[config.mk]
export PLATFORM = asap7
export DESIGN_NAME = uart_receiver
export DESIGN_NICKNAME = d
export VERILOG_FILES = /design/src/rtl/uart_pkg.sv /design/src/rtl/sync_2ff.sv /design/src/rtl/uart_receiver.sv
export SDC_FILE = /design/constraint.sdc
export NUM_CORES = 1
export LEC_CHECK = 0
export ABC_AREA = 1
export BUFFER_PORTS_ARGS = -buffer_cell BUFx2_ASAP7_75t_R
export CAP_MARGIN = 20
export CORE_MARGIN = 2
export CORE_UTILIZATION = 40
export CORNER = BC
export CTS_CLUSTER_DIAMETER = 20
export DETAILED_ROUTE_END_ITERATION = 7
export GPL_TIMING_DRIVEN = 0
export PLACE_DENSITY = 0.56
export SLEW_MARGIN = 20
export SYNTH_ARGS = -nofsm -noshare
export SYNTH_HDL_FRONTEND = slang
export SYNTH_SLANG_ARGS = --single-unit
[constraint.sdc]
# times in ps, capacitances in fF
create_clock -name clk -period 292 [get_ports clk]
set_input_delay 73 -clock clk [delete_from_list [all_inputs] [get_ports clk]]
set_output_delay 73 -clock clk [all_outputs]
set_load 0.5 [all_outputs]
[src/rtl/uart_pkg.sv]
// Shared types and constants for the UART register-path receiver.
package uart_pkg;

    typedef enum logic [1:0] {
        IDLE,
        START,
        DATA,
        STOP
    } uart_state_e;

    localparam int UART_CLKS_PER_BIT_DEF = 16;
    localparam int UART_IDLE_BITS_DEF    = 32;
    localparam int UART_ADDR_W           = 4;

endpackage

[src/rtl/sync_2ff.sv]
// Two-flop synchroniser for an asynchronous level; resets to 1 (idle line).
module sync_2ff (
    input  logic clk,
    input  logic rst_n,
    input  logic d_i,
    output logic q_o
);

    logic meta_q;
    logic sync_q;

    always_ff @(posedge clk or negedge rst_n) begin
        if (!rst_n) begin
            meta_q <= 1'b1;
            sync_q <= 1'b1;
        end else begin
            meta_q <= d_i;
            sync_q <= meta_q;
        end
    end

    assign q_o = sync_q;

endmodule

[src/rtl/uart_receiver.sv]
// 8N1 oversampling receiver with auto-incrementing 4-bit address, reset by line-idle gaps.
// Stop-bit checking and frame_err are enabled by defining UART_FRAME_CHECK_EN.
module uart_receiver
    import uart_pkg::*;
#(
    parameter int CLKS_PER_BIT = UART_CLKS_PER_BIT_DEF,
    parameter int IDLE_BITS    = UART_IDLE_BITS_DEF
) (
    input  logic                   clk,
    input  logic                   rst_n,
    input  logic                   rx,
    output logic [UART_ADDR_W-1:0] uart_addr,
    output logic [7:0]             uart_data,
    output logic                   uart_ready,
    output logic                   frame_err
);

    localparam int BIT_CNT_W  = $clog2(CLKS_PER_BIT);
    localparam int IDLE_MAX   = IDLE_BITS * CLKS_PER_BIT;
    localparam int IDLE_CNT_W = $clog2(IDLE_MAX + 1);

    localparam logic [BIT_CNT_W-1:0]  HALF_M1    = BIT_CNT_W'(CLKS_PER_BIT / 2 - 1);
    localparam logic [BIT_CNT_W-1:0]  FULL_M1    = BIT_CNT_W'(CLKS_PER_BIT - 1);
    localparam logic [IDLE_CNT_W-1:0] IDLE_MAX_C = IDLE_CNT_W'(IDLE_MAX);

    logic                   rx_s;
    logic                   rx_prev_q;
    uart_state_e            state_q,     state_d;
    logic [BIT_CNT_W-1:0]   bit_cnt_q,   bit_cnt_d;
    logic [2:0]             bit_idx_q,   bit_idx_d;
    logic [7:0]             shift_q,     shift_d;
    logic [IDLE_CNT_W-1:0]  idle_cnt_q,  idle_cnt_d;
    logic [UART_ADDR_W-1:0] next_addr_q, next_addr_d;
    logic [UART_ADDR_W-1:0] addr_q,      addr_d;
    logic [7:0]             data_q,      data_d;
    logic                   ready_q,     ready_d;
    logic                   ferr_q,      ferr_d;
    logic                   commit;

    sync_2ff u_rx_sync (
        .clk   (clk),
        .rst_n (rst_n),
        .d_i   (rx),
        .q_o   (rx_s)
    );

    always_ff @(posedge clk or negedge rst_n) begin
        if (!rst_n) begin
            rx_prev_q   <= 1'b1;
            state_q     <= IDLE;
            bit_cnt_q   <= '0;
            bit_idx_q   <= '0;
            shift_q     <= '0;
            idle_cnt_q  <= '0;
            next_addr_q <= '0;
            addr_q      <= '0;
            data_q      <= '0;
            ready_q     <= 1'b0;
            ferr_q      <= 1'b0;
        end else begin
            rx_prev_q   <= rx_s;
            state_q     <= state_d;
            bit_cnt_q   <= bit_cnt_d;
            bit_idx_q   <= bit_idx_d;
            shift_q     <= shift_d;
            idle_cnt_q  <= idle_cnt_d;
            next_addr_q <= next_addr_d;
            addr_q      <= addr_d;
            data_q      <= data_d;
            ready_q     <= ready_d;
            ferr_q      <= ferr_d;
        end
    end

    always_comb begin
        state_d     = state_q;
        bit_cnt_d   = bit_cnt_q;
        bit_idx_d   = bit_idx_q;
        shift_d     = shift_q;
        idle_cnt_d  = idle_cnt_q;
        next_addr_d = next_addr_q;
        addr_d      = addr_q;
        data_d      = data_q;
        ready_d     = ready_q;
        ferr_d      = 1'b0;
        commit      = 1'b0;

        unique case (state_q)
            IDLE: begin
                // Edge detect needs a high previous sample, so after a low stop bit
                // the line must return high before a new frame is accepted.
                if (rx_prev_q && !rx_s) begin
                    state_d   = START;
                    bit_cnt_d = '0;
                end else if (rx_s && idle_cnt_q != IDLE_MAX_C) begin
                    idle_cnt_d = idle_cnt_q + IDLE_CNT_W'(1);
                end
                if (idle_cnt_q == IDLE_MAX_C) begin
                    next_addr_d = '0;
                end
            end
            START: begin
                if (bit_cnt_q == HALF_M1) begin
                    bit_cnt_d  = '0;
                    idle_cnt_d = '0;
                    if (!rx_s) begin
                        ready_d   = 1'b0;
                        bit_idx_d = '0;
                        state_d   = DATA;
                    end else begin
                        state_d = IDLE;
                    end
                end else begin
                    bit_cnt_d = bit_cnt_q + BIT_CNT_W'(1);
                end
            end
            DATA: begin
                if (bit_cnt_q == FULL_M1) begin
                    bit_cnt_d = '0;
                    shift_d   = {rx_s, shift_q[7:1]};
                    if (bit_idx_q == 3'd7) begin
                        state_d = STOP;
                    end else begin
                        bit_idx_d = bit_idx_q + 3'd1;
                    end
                end else begin
                    bit_cnt_d = bit_cnt_q + BIT_CNT_W'(1);
                end
            end
            STOP: begin
                if (bit_cnt_q == FULL_M1) begin
                    bit_cnt_d = '0;
                    state_d   = IDLE;
`ifdef UART_FRAME_CHECK_EN
                    commit = rx_s;
                    ferr_d = !rx_s;
`else
                    commit = 1'b1;
`endif
                end else begin
                    bit_cnt_d = bit_cnt_q + BIT_CNT_W'(1);
                end
            end
            default: state_d = IDLE;
        endcase

        if (commit) begin
            data_d      = shift_q;
            addr_d      = next_addr_q;
            next_addr_d = next_addr_q + UART_ADDR_W'(1);
            ready_d     = 1'b1;
        end
    end

    assign uart_addr  = addr_q;
    assign uart_data  = data_q;
    assign uart_ready = ready_q;
    assign frame_err  = ferr_q;

endmodule

[asap7_excerpts/config.mk]
# Excerpt of asap7/config.mk
# The design's config.mk overrides what is set with ?=.
export DONT_USE_CELLS          = *x1p*_ASAP7* *xp*_ASAP7*
export DONT_USE_CELLS          += SDF* ICG*
export IO_PLACER_H             ?= M4
export IO_PLACER_V             ?= M5
export MIN_ROUTING_LAYER       ?= M2
export MIN_CLK_ROUTING_LAYER   ?= M4
export MAX_ROUTING_LAYER       ?= M7
[asap7_excerpts/tech.lef]
# Excerpt of asap7/lef/asap7_tech_1x_201209.lef
LAYER M1
  TYPE ROUTING ;
  DIRECTION VERTICAL ;
  PITCH 0.036 ;
  WIDTH 0.018 ;
END M1
LAYER M2
  TYPE ROUTING ;
  DIRECTION HORIZONTAL ;
  WIDTH 0.018 ;
  PITCH 0.045 0.036 ;
END M2
LAYER M3
  TYPE ROUTING ;
  DIRECTION VERTICAL ;
  PITCH 0.036 ;
  WIDTH 0.018 ;
END M3
LAYER M4
  TYPE ROUTING ;
  DIRECTION HORIZONTAL ;
  PITCH 0.048 ;
  WIDTH 0.024 ;
END M4
LAYER M5
  TYPE ROUTING ;
  DIRECTION VERTICAL ;
  PITCH 0.048 ;
  WIDTH 0.024 ;
END M5
LAYER M6
  TYPE ROUTING ;
  DIRECTION HORIZONTAL ;
  PITCH 0.064 ;
  WIDTH 0.032 ;
END M6
LAYER M7
  TYPE ROUTING ;
  DIRECTION VERTICAL ;
  PITCH 0.064 ;
  WIDTH 0.032 ;
  TYPE ROUTING ;
  DIRECTION VERTICAL ;
END M7
# Excerpt of asap7/lef/asap7sc7p5t_28_R_1x_220121a.lef
SITE asap7sc7p5t
  CLASS CORE ;
  SIZE 0.054 BY 0.270 ;
END asap7sc7p5t
[asap7_excerpts/setRC.tcl]
# Excerpt of asap7/setRC.tcl
# kohm/um and fF/um, for estimates until the routed wires are extracted.
set_layer_rc -layer M2 -resistance 4.62311E-02 -capacitance 1.84542E-01
set_layer_rc -layer M3 -resistance 3.63251E-02 -capacitance 1.53955E-01
set_layer_rc -layer M4 -resistance 2.03083E-02 -capacitance 1.89434E-01
set_layer_rc -layer M5 -resistance 1.93005E-02 -capacitance 1.71593E-01
set_layer_rc -layer M6 -resistance 1.18619E-02 -capacitance 1.76146E-01
set_layer_rc -layer M7 -resistance 1.25311E-02 -capacitance 1.47030E-01
set_wire_rc -signal -resistance 3.23151E-02 -capacitance 1.73323E-01
set_wire_rc -clock -resistance 5.13971E-02 -capacitance 1.44549E-01
[asap7_excerpts/cells.lib]
/* Parts of the Liberty data used for synthesis and timing (excerpt, values as in the source). It
   holds, for a selection of cell families, the type with the most total area after synthesis of the
   first run. Some cells of the worst setup path after layout of the first run are included. Some of
   that path's arcs have their delay table, with only the index points near the path's slews and
   loads. Where several tables fit an arc's edges, the slowest sets its delay; tables that set no
   delay on this path are left out. All files have the units and conditions of the first. Everything
   else is left out. */
/* asap7/lib/NLDM/asap7sc7p5t_AO_RVT_FF_nldm_211120.lib.gz */
library (asap7sc7p5t_AO_RVT_FF_nldm_211120) {
  delay_model : table_lookup;
  capacitive_load_unit (1,ff);
  leakage_power_unit : "1pW";
  time_unit : "1ps";
  voltage_unit : "1V";
  nom_temperature : 0;
  nom_voltage : 0.77;
  operating_conditions (PVT_0P77V_0C) {
    process : 1;
    temperature : 0;
    voltage : 0.77;
  }
  lu_table_template (delay_template_7x7_x1) {
    variable_1 : input_net_transition;
    variable_2 : total_output_net_capacitance;
  }
  cell (AO21x1_ASAP7_75t_R) {
    area : 0.08748;
    pin (Y) {
      direction : output;
      function : "(A1 * A2) + (B)";
      max_capacitance : 46.08;
      timing () {
        related_pin : "A2";
        timing_sense : positive_unate;
        timing_type : combinational;
        cell_fall (delay_template_7x7_x1) {
          index_1 ("10, 20, 40, 80");
          index_2 ("0.72, 1.44, 2.88");
          values ( \
            "14.8948, 17.0571, 20.8193", \
            "17.4909, 19.6835, 23.4778", \
            "21.1703, 23.4258, 27.2584", \
            "26.5069, 28.8672, 32.8303" \
          );
        }
      }
    }
    pin (A1) {
      direction : input;
      capacitance : 0.620008;
      rise_capacitance : 0.620008;
      fall_capacitance : 0.611597;
    }
    pin (A2) {
      direction : input;
      capacitance : 0.634173;
      rise_capacitance : 0.634173;
      fall_capacitance : 0.634001;
    }
    pin (B) {
      direction : input;
      capacitance : 0.634463;
      rise_capacitance : 0.626818;
      fall_capacitance : 0.634463;
    }
  }
}
/* asap7/lib/NLDM/asap7sc7p5t_INVBUF_RVT_FF_nldm_220122.lib.gz */
library (asap7sc7p5t_INVBUF_RVT_FF_nldm_211120) {
  lu_table_template (delay_template_7x7_x1) {
    variable_1 : input_net_transition;
    variable_2 : total_output_net_capacitance;
  }
  cell (INVx3_ASAP7_75t_R) {
    area : 0.0729;
    pin (Y) {
      direction : output;
      function : "!A";
      max_capacitance : 92.16;
      timing () {
        related_pin : "A";
        timing_sense : negative_unate;
        timing_type : combinational;
        cell_fall (delay_template_7x7_x1) {
          index_1 ("40, 80, 160");
          index_2 ("1.44, 2.88, 5.76");
          values ( \
            "7.5174, 10.3766, 14.8628", \
            "9.16174, 12.9761, 18.9832", \
            "10.7417, 15.8353, 23.78" \
          );
        }
      }
    }
    pin (A) {
      direction : input;
      capacitance : 1.95945;
      rise_capacitance : 1.95867;
      fall_capacitance : 1.95945;
    }
  }
}
/* asap7/lib/NLDM/asap7sc7p5t_OA_RVT_FF_nldm_211120.lib.gz */
library (asap7sc7p5t_OA_RVT_FF_nldm_211120) {
  lu_table_template (delay_template_7x7_x1) {
    variable_1 : input_net_transition;
    variable_2 : total_output_net_capacitance;
  }
  cell (OAI21x1_ASAP7_75t_R) {
    area : 0.11664;
    leakage_power () {
      value : 91.5746;
    }
    pin (Y) {
      direction : output;
      function : "(!A1 * !A2) + (!B)";
      max_capacitance : 46.08;
      timing () {
        related_pin : "B";
        timing_sense : negative_unate;
        timing_type : combinational;
        when : "(!A1 * A2)";
        cell_fall (delay_template_7x7_x1) {
          index_1 ("20, 40, 80");
          index_2 ("5.76, 11.52");
          values ( \
            "21.1872, 32.652", \
            "26.8192, 38.8282", \
            "34.2527, 49.8587" \
          );
        }
      }
    }
    pin (A1) {
      direction : input;
      capacitance : 1.23921;
      rise_capacitance : 1.23921;
      fall_capacitance : 1.22492;
    }
    pin (A2) {
      direction : input;
      capacitance : 1.07892;
      rise_capacitance : 1.07761;
      fall_capacitance : 1.07892;
    }
    pin (B) {
      direction : input;
      capacitance : 1.37889;
      rise_capacitance : 1.37827;
      fall_capacitance : 1.37889;
    }
  }
}
/* asap7/lib/NLDM/asap7sc7p5t_SIMPLE_RVT_FF_nldm_211120.lib.gz */
library (asap7sc7p5t_SIMPLE_RVT_FF_nldm_250407) {
  lu_table_template (delay_template_7x7) {
    variable_1 : input_net_transition;
    variable_2 : total_output_net_capacitance;
  }
  cell (NAND2x1_ASAP7_75t_R) {
    area : 0.08748;
    cell_leakage_power : 73.0228;
    leakage_power () {
      value : 73.0228;
    }
    pin (Y) {
      direction : output;
      function : "(!A) + (!B)";
      max_capacitance : 46.08;
      timing () {
        related_pin : "B";
        timing_sense : negative_unate;
        timing_type : combinational;
        cell_rise (delay_template_7x7) {
          index_1 ("5, 10, 20, 40");
          index_2 ("0.72, 1.44, 2.88");
          values ( \
            "6.22961, 8.31209, 12.2772", \
            "7.80387, 9.91639, 13.8902", \
            "10.0462, 12.84, 17.2648", \
            "13.3297, 16.99, 22.7989" \
          );
        }
      }
    }
    pin (A) {
      direction : input;
      capacitance : 1.07898;
      rise_capacitance : 1.07898;
      fall_capacitance : 1.04531;
    }
    pin (B) {
      direction : input;
      capacitance : 1.08055;
      rise_capacitance : 1.07894;
      fall_capacitance : 1.08055;
    }
  }
  cell (NAND2x2_ASAP7_75t_R) {
    area : 0.1458;
    pin (Y) {
      direction : output;
      function : "(!A) + (!B)";
      max_capacitance : 92.16;
      timing () {
        related_pin : "B";
        timing_sense : negative_unate;
        timing_type : combinational;
        cell_rise (delay_template_7x7) {
          index_1 ("10, 20, 40");
          index_2 ("2.88, 5.76, 11.52");
          values ( \
            "10.0419, 14.0515, 21.8378", \
            "12.9648, 17.418, 25.23", \
            "17.103, 22.9483, 32.1045" \
          );
        }
      }
    }
    pin (A) {
      direction : input;
      capacitance : 2.09909;
      rise_capacitance : 2.09909;
      fall_capacitance : 2.03619;
    }
    pin (B) {
      direction : input;
      capacitance : 2.22176;
      rise_capacitance : 2.21795;
      fall_capacitance : 2.22176;
    }
  }
  cell (NOR2x1_ASAP7_75t_R) {
    area : 0.08748;
    cell_leakage_power : 45.8729;
    leakage_power () {
      value : 45.8729;
    }
    pin (Y) {
      direction : output;
      function : "(!A * !B)";
      max_capacitance : 46.08;
    }
    pin (A) {
      direction : input;
      capacitance : 1.08944;
      rise_capacitance : 1.05275;
      fall_capacitance : 1.08944;
    }
    pin (B) {
      direction : input;
      capacitance : 1.10419;
      rise_capacitance : 1.10419;
      fall_capacitance : 1.10223;
    }
  }
}
/* asap7/lib/NLDM/asap7sc7p5t_SEQ_RVT_FF_nldm_220123.lib */
library (asap7sc7p5t_SEQ_RVT_FF_nldm_220123) {
  lu_table_template (delay_template_7x7) {
    variable_1 : input_net_transition;
    variable_2 : total_output_net_capacitance;
  }
  cell (DFFASRHQNx1_ASAP7_75t_R) {
    area : 0.37908;
    leakage_power () {
      value : 190.671;
    }
    pin (QN) {
      direction : output;
      function : "IQN";
      max_capacitance : 46.08;
      timing () {
        related_pin : "CLK";
        timing_sense : non_unate;
        timing_type : rising_edge;
        cell_rise (delay_template_7x7) {
          index_1 ("20, 40");
          index_2 ("5.76, 11.52");
          values ( \
            "60.2201, 76.7139", \
            "64.1477, 80.6348" \
          );
        }
      }
    }
    pin (CLK) {
      direction : input;
      capacitance : 0.503152;
      rise_capacitance : 0.503152;
      fall_capacitance : 0.502958;
    }
    pin (D) {
      direction : input;
      capacitance : 0.623429;
      rise_capacitance : 0.623429;
      fall_capacitance : 0.620511;
    }
    pin (RESETN) {
      direction : input;
      capacitance : 0.802909;
      rise_capacitance : 0.802909;
      fall_capacitance : 0.800303;
    }
    pin (SETN) {
      direction : input;
      capacitance : 1.16446;
      rise_capacitance : 1.16211;
      fall_capacitance : 1.16446;
    }
    ff (IQN,IQNN) {
      clear : "!SETN";
      clocked_on : "CLK";
      next_state : "!D";
      preset : "!RESETN";
    }
  }
}
* Word-level counts from Yosys, hierarchy flattened
Cells that the tools add are included. W data, S select, Z words.
Word-level totals: flip-flop bits (word level) 47, input port bits 3, output and inout bits 14, logic and storage cells 80
Operators by class: $add $sub $neg 4, eq/ne operators 18, multiplexer cells 29, reductions and logical operators 17
Operators by type and width (count):
- $mux W10 | 3
- $mux W4 | 6
- $ne A2 B2 Y1 const B | 10
- $pmux W10 S2 | 1
- $mux W2 | 6
- $mux W3 | 4
- $pmux W4 S3 | 1
- $reduce_bool A2 Y1 | 6
- $add A10 B1 Y10 const B | 1
- $eq A10 B10 Y1 const B | 1
- $ne A10 B10 Y1 const B | 1
- $reduce_and A5 Y1 | 2
- $add A4 B1 Y4 const B | 2
- $pmux W2 S4 | 1
- $mux W1 | 6
- $pmux W3 S2 | 1
- $eq A2 B2 Y1 const B | 2
- $eq A4 B3 Y1 const B | 1
- $eq A4 B4 Y1 const B | 1
- $reduce_and A2 Y1 | 2
- $reduce_and A4 Y1 | 1
- $add A3 B1 Y3 const B | 1
- $eq A3 B3 Y1 const B | 1
- $reduce_and A3 Y1 | 1
- 5 further kinds | 6

* Logic depth before layout (Yosys ltp)
Gate-level depths: netlist of the first run.
depth after elaboration 5, gate-level depth with buffers 8, depth with buffers taken out 8

* Hierarchy
Synthesis of the first run repeated with hierarchy kept, for this count alone.
Unflattened totals: cells, all modules 277, area total of the unflattened synthesis 38.841 µm²
Modules (own cells, without submodules):
- uart_receiver | times used 1, cells an instance 272, area each 37.893 µm², seq. area each 17.059 µm²
- sync_2ff | times used 1, cells an instance 5, area each 0.948 µm², seq. area each 0.758 µm²

* Worst setup path before layout of the first run
Ideal clock, no wire load.
path kind reg2reg, from reg state_q[0], to reg bit_idx_q[0], arrival time 170.9 ps, required time 276.9 ps, slack 106.0 ps, stages on the path, launching flop included 8, buffers on the path 0, path through DFFASRHQNx1 INVx3 NAND2x2 INVx1 NAND2x1 OAI21x1 AO21x1 NAND2x1
Between the ends: word-level cells in the longest chain between the ends 3, elaborated cells between the ends (all ways) 9, classes of those cells eq/ne: 6; mux: 1; reduce/logical: 2
Ends and longest elaborated chain:
- start: declaration | line uart_receiver.sv:28 | uart_state_e state_q, state_d;
- start signal: assignment | line uart_receiver.sv:62 | state_q <= state_d;
- $eq A2 B1 Y1 or $eq A2 B2 Y1 (tied branches) | line uart_receiver.sv:88 | unique case (state_q)
- $ne A2 B2 Y1 (no source line) or $reduce_bool A2 Y1 (tied branches)
- $reduce_and A5 Y1 (no source line)
- end signal: assignment | line uart_receiver.sv:64 | bit_idx_q <= bit_idx_d;
- end: declaration | line uart_receiver.sv:30 | logic [2:0] bit_idx_q, bit_idx_d;
Parallel ways exist; a longest one is shown, timed or not. A chain may end at the register's enable or synchronous reset.

* Final worst setup path of the first run
from reg state_q[0], to reg bit_idx_q[1]
The elaborated chain is that of the path after synthesis.

* Cells and area after synthesis of the first run, for the excerpt's cell types
Instances and area:
- DFFASRHQNx1 | count 47, total area 17.817 µm²
- OAI21x1 | count 28, total area 3.266 µm²
- NOR2x1 | count 32, total area 2.799 µm²
- NAND2x1 | count 27, total area 2.362 µm²
- AO21x1 | count 14, total area 1.225 µm²
- NAND2x2 | count 3, total area 0.437 µm²
- INVx3 | count 2, total area 0.146 µm²
- types not in the excerpt (23) | count 107, total area 9.783 µm²
- all cells | count 260, total area 37.835 µm²

* Slew, load and delay along the final worst setup path of the first run
With extracted wires. A load is pins plus wire; the timer also models wire resistance, so a delay can differ from the table's value at that load.
Launch: path kind reg2reg, clock arrival at the launching flip-flop 40.9 ps
Arcs:
- DFFASRHQNx1 | pins CLK -> QN, edge in and out rise -> rise, input wire delay 0.0 ps, input transition 32.2 ps, fanout 5, output load 7.84 fF, cell delay 67.8 ps, arrival at the output 108.7 ps
- INVx3 | pins A -> Y, edge in and out rise -> fall, input wire delay 1.1 ps, input transition 58.2 ps, fanout 2, output load 4.59 fF, cell delay 14.5 ps, arrival at the output 124.3 ps
- NAND2x2 | pins B -> Y, edge in and out fall -> rise, input wire delay 0.3 ps, input transition 20.1 ps, fanout 5, output load 6.15 fF, cell delay 17.6 ps, arrival at the output 142.2 ps
- INVx1 | pins A -> Y, edge in and out rise -> fall, input wire delay 0.9 ps, input transition 34.0 ps, fanout 4, output load 3.43 fF, cell delay 18.8 ps, arrival at the output 161.9 ps
- NAND2x1 | pins B -> Y, edge in and out fall -> rise, input wire delay 0.2 ps, input transition 24.8 ps, fanout 2, output load 2.87 fF, cell delay 18.4 ps, arrival at the output 180.5 ps
- OAI21x1 | pins B -> Y, edge in and out rise -> fall, input wire delay 0.4 ps, input transition 27.6 ps, fanout 6, output load 6.40 fF, cell delay 24.4 ps, arrival at the output 205.2 ps
- AO21x1 | pins A2 -> Y, edge in and out fall -> fall, input wire delay 0.6 ps, input transition 36.1 ps, fanout 1, output load 1.16 fF, cell delay 21.8 ps, arrival at the output 227.7 ps
- NAND2x1 | pins B -> Y, edge in and out fall -> rise, input wire delay 0.1 ps, input transition 10.0 ps, fanout 1, output load 0.81 fF, cell delay 8.1 ps, arrival at the output 235.8 ps
End of the path: arrival time 235.9 ps, required time 323.4 ps, slack 87.5 ps

==> impl_metrics.yaml, run 1 <==
place:
  port_buffers: 15
  place_hpwl_um: 425
  gp_congestion: 0.534
  post-place-ws_ps: 89.7
  placed_cell_area_um2: 43.0
synth:
  synth_xor_area_share_pct: 3.39
  ys_ff_latch: 47
  ys_async_sr_fraction_pct: 100
  syn-mean-instance-area_um2: 0.146
  synth_flop_cell: "DFFASRHQNx1"
  ys_warn_count: 1
  synth_fa_ha_area_share_pct: 0
  synth_comb_area_leader: "simple AND/OR/NAND/NOR gates"
  synth_compound_area_share_pct: 19.9
  syn_area_um2: 37.8
  synthSimpleGateAreaFrac_pct: 23.1
  yosysUniqueCellTypes: 30
  syn_inst: 260
  ys_seq_area_share_pct: 47.1
timing:
  setup_viol: 0
  rsz0062_at_grt: "false"
  hold_viol_final: 0
  fin_hold_ws_ps: 26.3
  max_freq_mhz: 4890
  fin_skew_ps: 4.59
  worst_pin_slew_ps: 157
  slew_headroom_pct: 51.0
  worst_slack_ps: 87.5
  period_share_pct: 70.0
  final-max-slew-violation-count: 0
  setup_tns_ps: 0
  period_needed_ps: 205
clocking:
  ctsResizeCount: 0
  holdBufCountCts: 0
  clk_pin_slew_ps: 33
  postCtsSetupBuffers: 0
  clkSinkCount: 47
  insertion_delay_ps: 43
  cts_made_buffers: 5
  h-tree-depth: 2
  cts_tree: "done"
  root_buffer: "BUFx2"
  cts_max_path_buffers: 2
floorplan:
  core_um2: 91.3
  die_area_um2: 188
  rows: 35
  ios: 17
  die_h_um: 13.7
  initial_core_util_pct: 41.4
  dieWidth_um: 13.7
global_route:
  grt_usage_pct: 4.06
  grt_start_max_net_pins: 48
  grt_overflow: 0
  grt_pass1_wl_um: 1020
  grt_pass1_vias: 2174
final_layout:
  areaGrowthSynthToFinish_pct: 15.5
  layout_common_cells: "DFFASRHQNx1, TIEHIx1, INVx1, NOR2x1, OAI21x1"
  nNetsFinal: 331
  antennaDiodeCount: 0
  drive_gt1_share_pct: 19.5
  fin_area_um2: 43.7
  postLayoutCoreUtil_pct: 47.9
outcome:
  status: "finished, final reports clean"
critical_path:
  r2r_slack_ps: 87
  crit_path_end_kind: "flop"
  r2r-end: "bit_idx_q[1]"
  cp.required_ps: 323
  cp_max_fo: 6
  critical_path_class: "flop to flop"
  r2r-start: "state_q[0]"
  start_kind: "flop"
  rr_worst_depth: 7
  arrival_ps: 236
routing:
  wl_m2_um: 267
  wl_um: 586
  via_count: 2242
  dr.pass1.iters: 2
  routedWlPerCell_um: 1.47
  drcViolationCount: 0
  ant_nets: 0
  routed_via_density: 5.62
  drt_iter0_drc: 18
  wl_m4_um: 27
  wl_m3_um: 282
hold_path:
  min_to: "u_rx_sync.meta_q"
  hp-start: "rx"
  hold_depth: 1
  hold_class: "input port to flop"
run:
  maxCapViolations: 0
power_and_ir_drop:
  power-per-cell-area_nw_per_um2: 14700
  power_leakage_nw: 20.0
  ir_worst_vdd_mv: 4.05
## how the worst max path moves through the flow
stage / from / endpoint / slack (ps)
after floorplan: state_q[0] / bit_idx_q[0] / 106
after global placement: state_q[0] / bit_idx_q[1] / 90
after detailed placement: state_q[0] / bit_idx_q[1] / 90
after CTS: state_q[0] / bit_idx_q[0] / 86
after global routing: state_q[0] / idle_cnt_q[1] / 77
final: state_q[0] / bit_idx_q[1] / 87
## power by group
part,internal (mW),switching (mW),leakage [nW]
Clock,0.0446,0.0857,0.516
Combinational,0.0913,0.192,14.6
Sequential,0.189,0.0415,4.83
## cell type report
class                   instances  area [µm²]
fillers                       531        47.6
flip-flops and latches         47        17.8
multi-input cells             165        17.6
tie cells                      48        2.10
well taps                      70        2.04
inverters                      42        1.98
repair buffers                 15        1.09
clock buffers                   6       0.539
plain buffers                   4       0.379
clock inverters                 2       0.190
## registers in the layout (all words and copies together) (netlist names), 2 cells and up
signal / cells
idle_cnt_q: 10
state_q: 2
uart_data: 8
bit_idx_q: 3
next_addr_q: 4
shift_q: 8
bit_cnt_q: 4
uart_addr: 4
## routing by layer
metal	global-route usage (%)	part of all wire [%]	vias to the layer above
M7	0	0	-
M6	0	0	0
M5	0.843	1.5	0
M4	1.30	4.6	10
M3	7.81	48	51
M2	9.79	46	1269
M1	-	-	912
## Yosys cell counts (3+ instances only)
cell type	number	area [µm²]
INVx1	37	1.62
NAND3x1	7	1.12
AND3x1	6	0.525
XNOR2x2	4	0.642
NAND2x2	3	0.437
AO21x2	6	0.612
DFFASRHQNx1	47	17.8
OAI22x1	3	0.437
AO21x1	14	1.22
XOR2x2	4	0.642
NOR2x1	32	2.80
AOI21x1	11	1.28
NAND2x1	27	2.36
OAI21x1	28	3.27
OA21x2	7	0.714
AND2x2	4	0.350
## per-stage QoR
step | instances | power [mW]
2_1_floorplan | 306 | 0.489
3_3_place_gp | 391 | 0.520
3_5_place_dp | 391 | 0.521
4_1_cts | 399 | 0.652
5_1_grt | 399 | 0.676
6_report | 399 | 0.644
## worst max-delay path: stages (launching register included)
cell	delay, ps
DFFASRHQNx1	68
INVx3	15
NAND2x2	18
INVx1	19
NAND2x1	18
OAI21x1	24
AO21x1	22
NAND2x1	8
## logic make-up after synthesis
group                     count (synthesis)
other                                     2
and+or+nand+nor                          88
buffers and inverters                    46
DFF                                      47
xor gates and xnor gates                  8
AOI/OAI and AO/OA                        69
Note: power is estimated with default switching activity, not from simulation.
==> inputs of run 2 (changes only) <==
--- a/config.mk
+++ b/config.mk
@@ -14,7 +14,7 @@
 export CTS_CLUSTER_DIAMETER = 20
 export DETAILED_ROUTE_END_ITERATION = 7
 export GPL_TIMING_DRIVEN = 0
-export PLACE_DENSITY = 0.56
+export PLACE_DENSITY = 0.59
 export SLEW_MARGIN = 20
 export SYNTH_ARGS = -nofsm -noshare
 export SYNTH_HDL_FRONTEND = slang
==> constraint.sdc (replaced) <==
# times in ps, capacitances in fF
create_clock -name clk -period 175 [get_ports clk]
set_input_delay 43.75 -clock clk [delete_from_list [all_inputs] [get_ports clk]]
set_output_delay 43.75 -clock clk [all_outputs]
set_load 0.5 [all_outputs]
==> impl_metrics.yaml, run 2 (synthesis results as in run 1) <==
outcome:
  status: "complete, but fails checks"
  violations: "setup timing"
final_layout:
  largest_register_ffs: 10
  layout_common_cells: "DFFASRHQNx1, TIEHIx1, INVx1, BUFx3, NOR2x1"
  regMostFlops: "idle_cnt_q"
  antennaDiodeCount: 0
  fin_area_um2: 48.4
  fillers: 501
  areaGrowthSynthToFinish_pct: 28.0
  drive_gt1_share_pct: 31.5
  nNetsFinal: 373
timing:
  max_freq_mhz: 5600
  setup_viol: 13
  worst_pin_slew_ps: 157
  hold_viol_final: 0
  period_needed_ps: 178
  rsz0062_at_grt: "true"
  worst_slack_ps: -3.45
  final-max-slew-violation-count: 0
  period_share_pct: 102
  fin_skew_ps: 4.22
  slew_headroom_pct: 50.9
critical_path:
  crit_path_end_kind: "flop"
  crit_chain: "INVx3 -> NAND2x2 -> AOI21x1 -> NOR2x2 -> INVx3 -> OAI21x1 -> OAI21x1"
  cp_max_fo: 5
  critical_path_class: "flop to flop"
  cp_slowest_cell: "DFFASRHQNx1"
  critical_path_buf_inv_count: 2
  cp.required_ps: 203
  crit_family: "flip-flops"
  start_kind: "flop"
  critPathMaxStageDelay_ps: 61
  arrival_ps: 207
place:
  port_buffers: 15
  placed_cell_area_um2: 43.2
  place_hpwl_um: 418
  gp_congestion: 0.503
  post-place-ws_ps: -23.6
routing:
  drcViolationCount: 0
  wl_m3_um: 324
  ant_nets: 0
  wl_m4_um: 31
  routedWlPerCell_um: 1.42
  routed_via_density: 5.55
  wl_m2_um: 262
  wl_um: 626
  dr.pass1.iters: 2
  drt_iter0_drc: 66
  via_count: 2446
clocking:
  insertion_delay_ps: 42
  root_buffer: "BUFx2"
  clk_pin_slew_ps: 31
  cts_max_path_buffers: 2
  cts_made_buffers: 5
  clkSinkCount: 47
  h-tree-depth: 2
  cts_tree: "done"
hold_path:
  hold_class: "input port to flop"
power_and_ir_drop:
  swShare_pct: 47.6
  power_leakage_nw: 26.1
  fin_total_pwr_mw: 1.23
  pwr-share-comb_pct: 55.5
  power-per-cell-area_nw_per_um2: 25400
  share_seq_of_total_power_pct: 29.1
  p_int_uw: 646
  ir_worst_vdd_mv: 7.10
  p_clk_share_pct: 15.3
  p_sw_uw: 586
run:
  maxCapViolations: 0
floorplan:
  core_um2: 91.3
  ios: 17
  die_h_um: 13.7
  dieWidth_um: 13.7
  initial_core_util_pct: 41.4
  rows: 35
  die_area_um2: 188
global_route:
  grt_overflow: 0
  grt_pass1_wl_um: 1040
  grt_start_max_net_pins: 48
  grt_usage_pct: 4.07
  grt_pass1_vias: 2160
==> run 2: cell count changes in the layout (fill, tap and decap cells not counted), sizes merged <==
cell / delta
BUF: +41
INV: +1
==> run 2: power by group through the flow <==
| stage | clock network (mW) | logic [mW] | registers, mW |
|---|---|---|---|
| 2_1_floorplan | 0 | 0.436 | 0.387 |
| 3_3_place_gp | 0 | 0.481 | 0.393 |
| 3_5_place_dp | 0 | 0.483 | 0.394 |
| 4_1_cts | 0.194 | 0.578 | 0.364 |
| 5_1_grt | 0.206 | 0.719 | 0.362 |
| 6_report | 0.189 | 0.684 | 0.359 |
==> run 2: stage by stage <==
| stage | hold slack, ps | TNS (ps) | instances | util [%] |
|---|---|---|---|---|
| 2_1_floorplan | 18.0 | -116 | 306 | - |
| 3_3_place_gp | 31.0 | -550 | 391 | 47.3 |
| 3_5_place_dp | 31.6 | -563 | 391 | 47.3 |
| 4_1_cts | 8.30 | -208 | 419 | 50.2 |
| 5_1_grt | 7.15 | -161 | 441 | 53.0 |
| 6_report | 9.44 | -28.7 | 441 | 53.0 |
==> run 2: worst register-to-register path, stage delays in order, from the launching register on <==
cell	delay [ps]
DFFASRHQNx1	61
INVx3	16
NAND2x2	11
AOI21x1	22
NOR2x2	22
INVx3	17
OAI21x1	12
OAI21x1	7
==> run 2: worst paths after layout <==
path,depth (start not counted),slack [ps],startpoint,to
hold / removal,2,9,rx,u_rx_sync.meta_q
hold reg to reg,1,29,u_rx_sync.meta_q,u_rx_sync.q_o
setup reg to reg,7,-3,state_q[0],idle_cnt_q[6]
setup / recovery,7,-3,state_q[0],idle_cnt_q[6]
max in group asynchronous,1,84,rst_n,u_rx_sync.meta_q
min in group asynchronous,1,30,rst_n,uart_data[0]
==> run 2: metal layers <==
metal	vias up	track usage, %	share of wire (%)
M7	-	0	0
M2	1372	9.54	42
M5	0	0.991	1.3
M4	10	1.24	5.0
M6	0	0	0
M3	71	8.00	52
M1	993	-	-
==> run 2: final cells by class <==
type | instances | area [µm²] | area share, %
repair buffers | 56 | 5.07 | 10.5
flip-flops and latches | 47 | 17.8 | 36.8
inverters | 42 | 2.04 | 4.21
clock inverters | 2 | 0.146 | 0.301
plain buffers | 4 | 0.510 | 1.05
well taps | 70 | 2.04 | 4.21
repair inverters | 1 | 0.0729 | 0.151
tie cells | 48 | 2.10 | 4.33
multi-input cells | 165 | 18.2 | 37.6
clock buffers | 6 | 0.437 | 0.903
==> run 2: what timing repair did <==
action	in CTS	in global routing
cloned	3	1
endpoints found under the hold margin	1	0
setup buffers	16	21
pin swaps	10	10
resized for setup	12	9
hold buffers	1	0
setup endpoints to repair	35	35
==> inputs of run 3 (changes only) <==
--- a/config.mk
+++ b/config.mk
@@ -8,6 +8,7 @@
 export ABC_AREA = 1
 export BUFFER_PORTS_ARGS = -buffer_cell BUFx2_ASAP7_75t_R
 export CAP_MARGIN = 20
+export CORE_ASPECT_RATIO = 0.8
 export CORE_MARGIN = 2
 export CORE_UTILIZATION = 40
 export CORNER = BC
==> impl_metrics.yaml, run 3 (synthesis results as in run 1) <==
place:
  place_hpwl_um: 431
  placed_cell_area_um2: 43.0
  gp_congestion: 0.518
  port_buffers: 15
critical_path:
  crit_family: "flip-flops"
  critical_path_buf_inv_count: 2
  cp_max_fo: 5
  cp.required_ps: 215
  cpMostUsedCell: "OAI21x1"
  start_kind: "flop"
  cp_slowest_cell: "DFFASRHQNx1"
  critical_path_class: "flop to flop"
  critPathMaxStageDelay_ps: 62
  crit_chain: "NAND2x2 -> INVx2 -> NAND2x2 -> OAI21x1 -> BUFx6f -> OAI21x1 -> OAI21x1"
  arrival_ps: 221
  crit_path_end_kind: "flop"
routing:
  drcViolationCount: 0
  routed_via_density: 5.81
  drt_iter0_drc: 28
  via_count: 2451
  routedWlPerCell_um: 1.52
  highest_layer: "M5"
  wl_um: 642
  wl_m3_um: 301
  wl_m4_um: 34
  ant_nets: 0
  wl_m2_um: 301
  dr.pass1.iters: 2
power_and_ir_drop:
  power-per-cell-area_nw_per_um2: 26600
  power_leakage_nw: 24.6
  ir_worst_vdd_mv: 10.0
floorplan:
  initial_core_util_pct: 41.9
  rows: 31
  dieWidth_um: 14.9
  die_h_um: 12.7
  ios: 17
  die_area_um2: 189
  core_um2: 90.4
run:
  maxCapViolations: 0
timing:
  max_freq_mhz: 5540
  rsz0062_at_grt: "true"
  fin_skew_ps: 3.02
  worst_slack_ps: -5.47
  slew_headroom_pct: 51.1
  period_needed_ps: 180
  period_share_pct: 103
  hold_viol_final: 0
  setup_viol: 14
  final-max-slew-violation-count: 0
  worst_pin_slew_ps: 157
clocking:
  clkSinkCount: 47
  h-tree-depth: 2
  cts_made_buffers: 5
  cts_max_path_buffers: 2
  clk_pin_slew_ps: 23
  insertion_delay_ps: 44
  cts_tree: "done"
  root_buffer: "BUFx4"
final_layout:
  fillers: 503
  drive_gt1_share_pct: 30.0
  fin_area_um2: 47.8
  nNetsFinal: 362
  regMostFlops: "idle_cnt_q"
  postLayoutCoreUtil_pct: 52.8
  areaGrowthSynthToFinish_pct: 26.2
  largest_register_ffs: 10
  layout_common_cells: "DFFASRHQNx1, TIEHIx1, INVx1, OAI21x1, NOR2x1"
  antennaDiodeCount: 0
global_route:
  grt_pass1_vias: 2192
  grt_pass1_wl_um: 1080
  grt_usage_pct: 4.22
  grt_overflow: 0
  grt_start_max_net_pins: 48
outcome:
  status: "complete, but fails checks"
  violations: "setup timing"
hold_path:
  hold_class: "input port to flop"
-- run 3: layout make-up --
cell class              instances  area [µm²]  area share [%]
repair inverters                1      0.0875           0.183
clock buffers                   5       0.510            1.07
tie cells                      48        2.10            4.40
well taps                      62        1.81            3.79
repair buffers                 45        4.05            8.49
plain buffers                   4       0.452           0.946
flip-flops and latches         47        17.8            37.3
clock inverters                 3       0.481            1.01
multi-input cells             165        18.4            38.6
inverters                      42        2.03            4.24
-- run 3: through the flow --
step	hold WS, ps	power [mW]	std cells	setup TNS (ps)	setup WS [ps]
final	7.73	1.27	422	-57.2	-5.47
after global routing	6.33	1.32	422	-190	-10.8
after CTS	6.88	1.25	415	-68.7	-5.42
after detailed placement	31.4	0.877	383	-575	-23.1
after global placement	31.3	0.876	383	-564	-24.5
after floorplan	18.0	0.823	306	-116	-7.13
-- run 3: final timing paths --
| check | start | end | slack, ps | cells after the start |
|---|---|---|---|---|
| worst max-delay path | state_q[0] | idle_cnt_q[5] | -5 | 7 |
| worst min-delay path | rx | u_rx_sync.meta_q | 8 | 2 |
| worst max register to register | state_q[0] | idle_cnt_q[5] | -5 | 7 |
| worst min register to register | u_rx_sync.meta_q | u_rx_sync.q_o | 31 | 1 |
| max in group asynchronous | rst_n | u_rx_sync.q_o | 90 | 1 |
| min in group asynchronous | rst_n | uart_ready | 28 | 1 |
-- run 3: where the power goes --
group	internal, mW	leakage, nW	switching (mW)
combinational	0.270	19.2	0.406
clock	0.0817	0.589	0.149
sequential	0.315	4.83	0.0467
-- run 3: timing repair --
action                                  4_1_cts  5_1_grt
endpoints found under the setup margin       35       35
hold endpoints to repair                      1        0
pin swaps                                    13        8
setup buffers                                22        6
cloned                                        1        1
hold buffers                                  1        0
resized for setup                             6       13
-- run 3: per-layer routing --
metal  vias up  track usage (%)
M2        1418             10.8
M6           0                0
M1         971                -
M7           -                0
M5           0            0.636
M4           8             1.40
M3          54             7.69
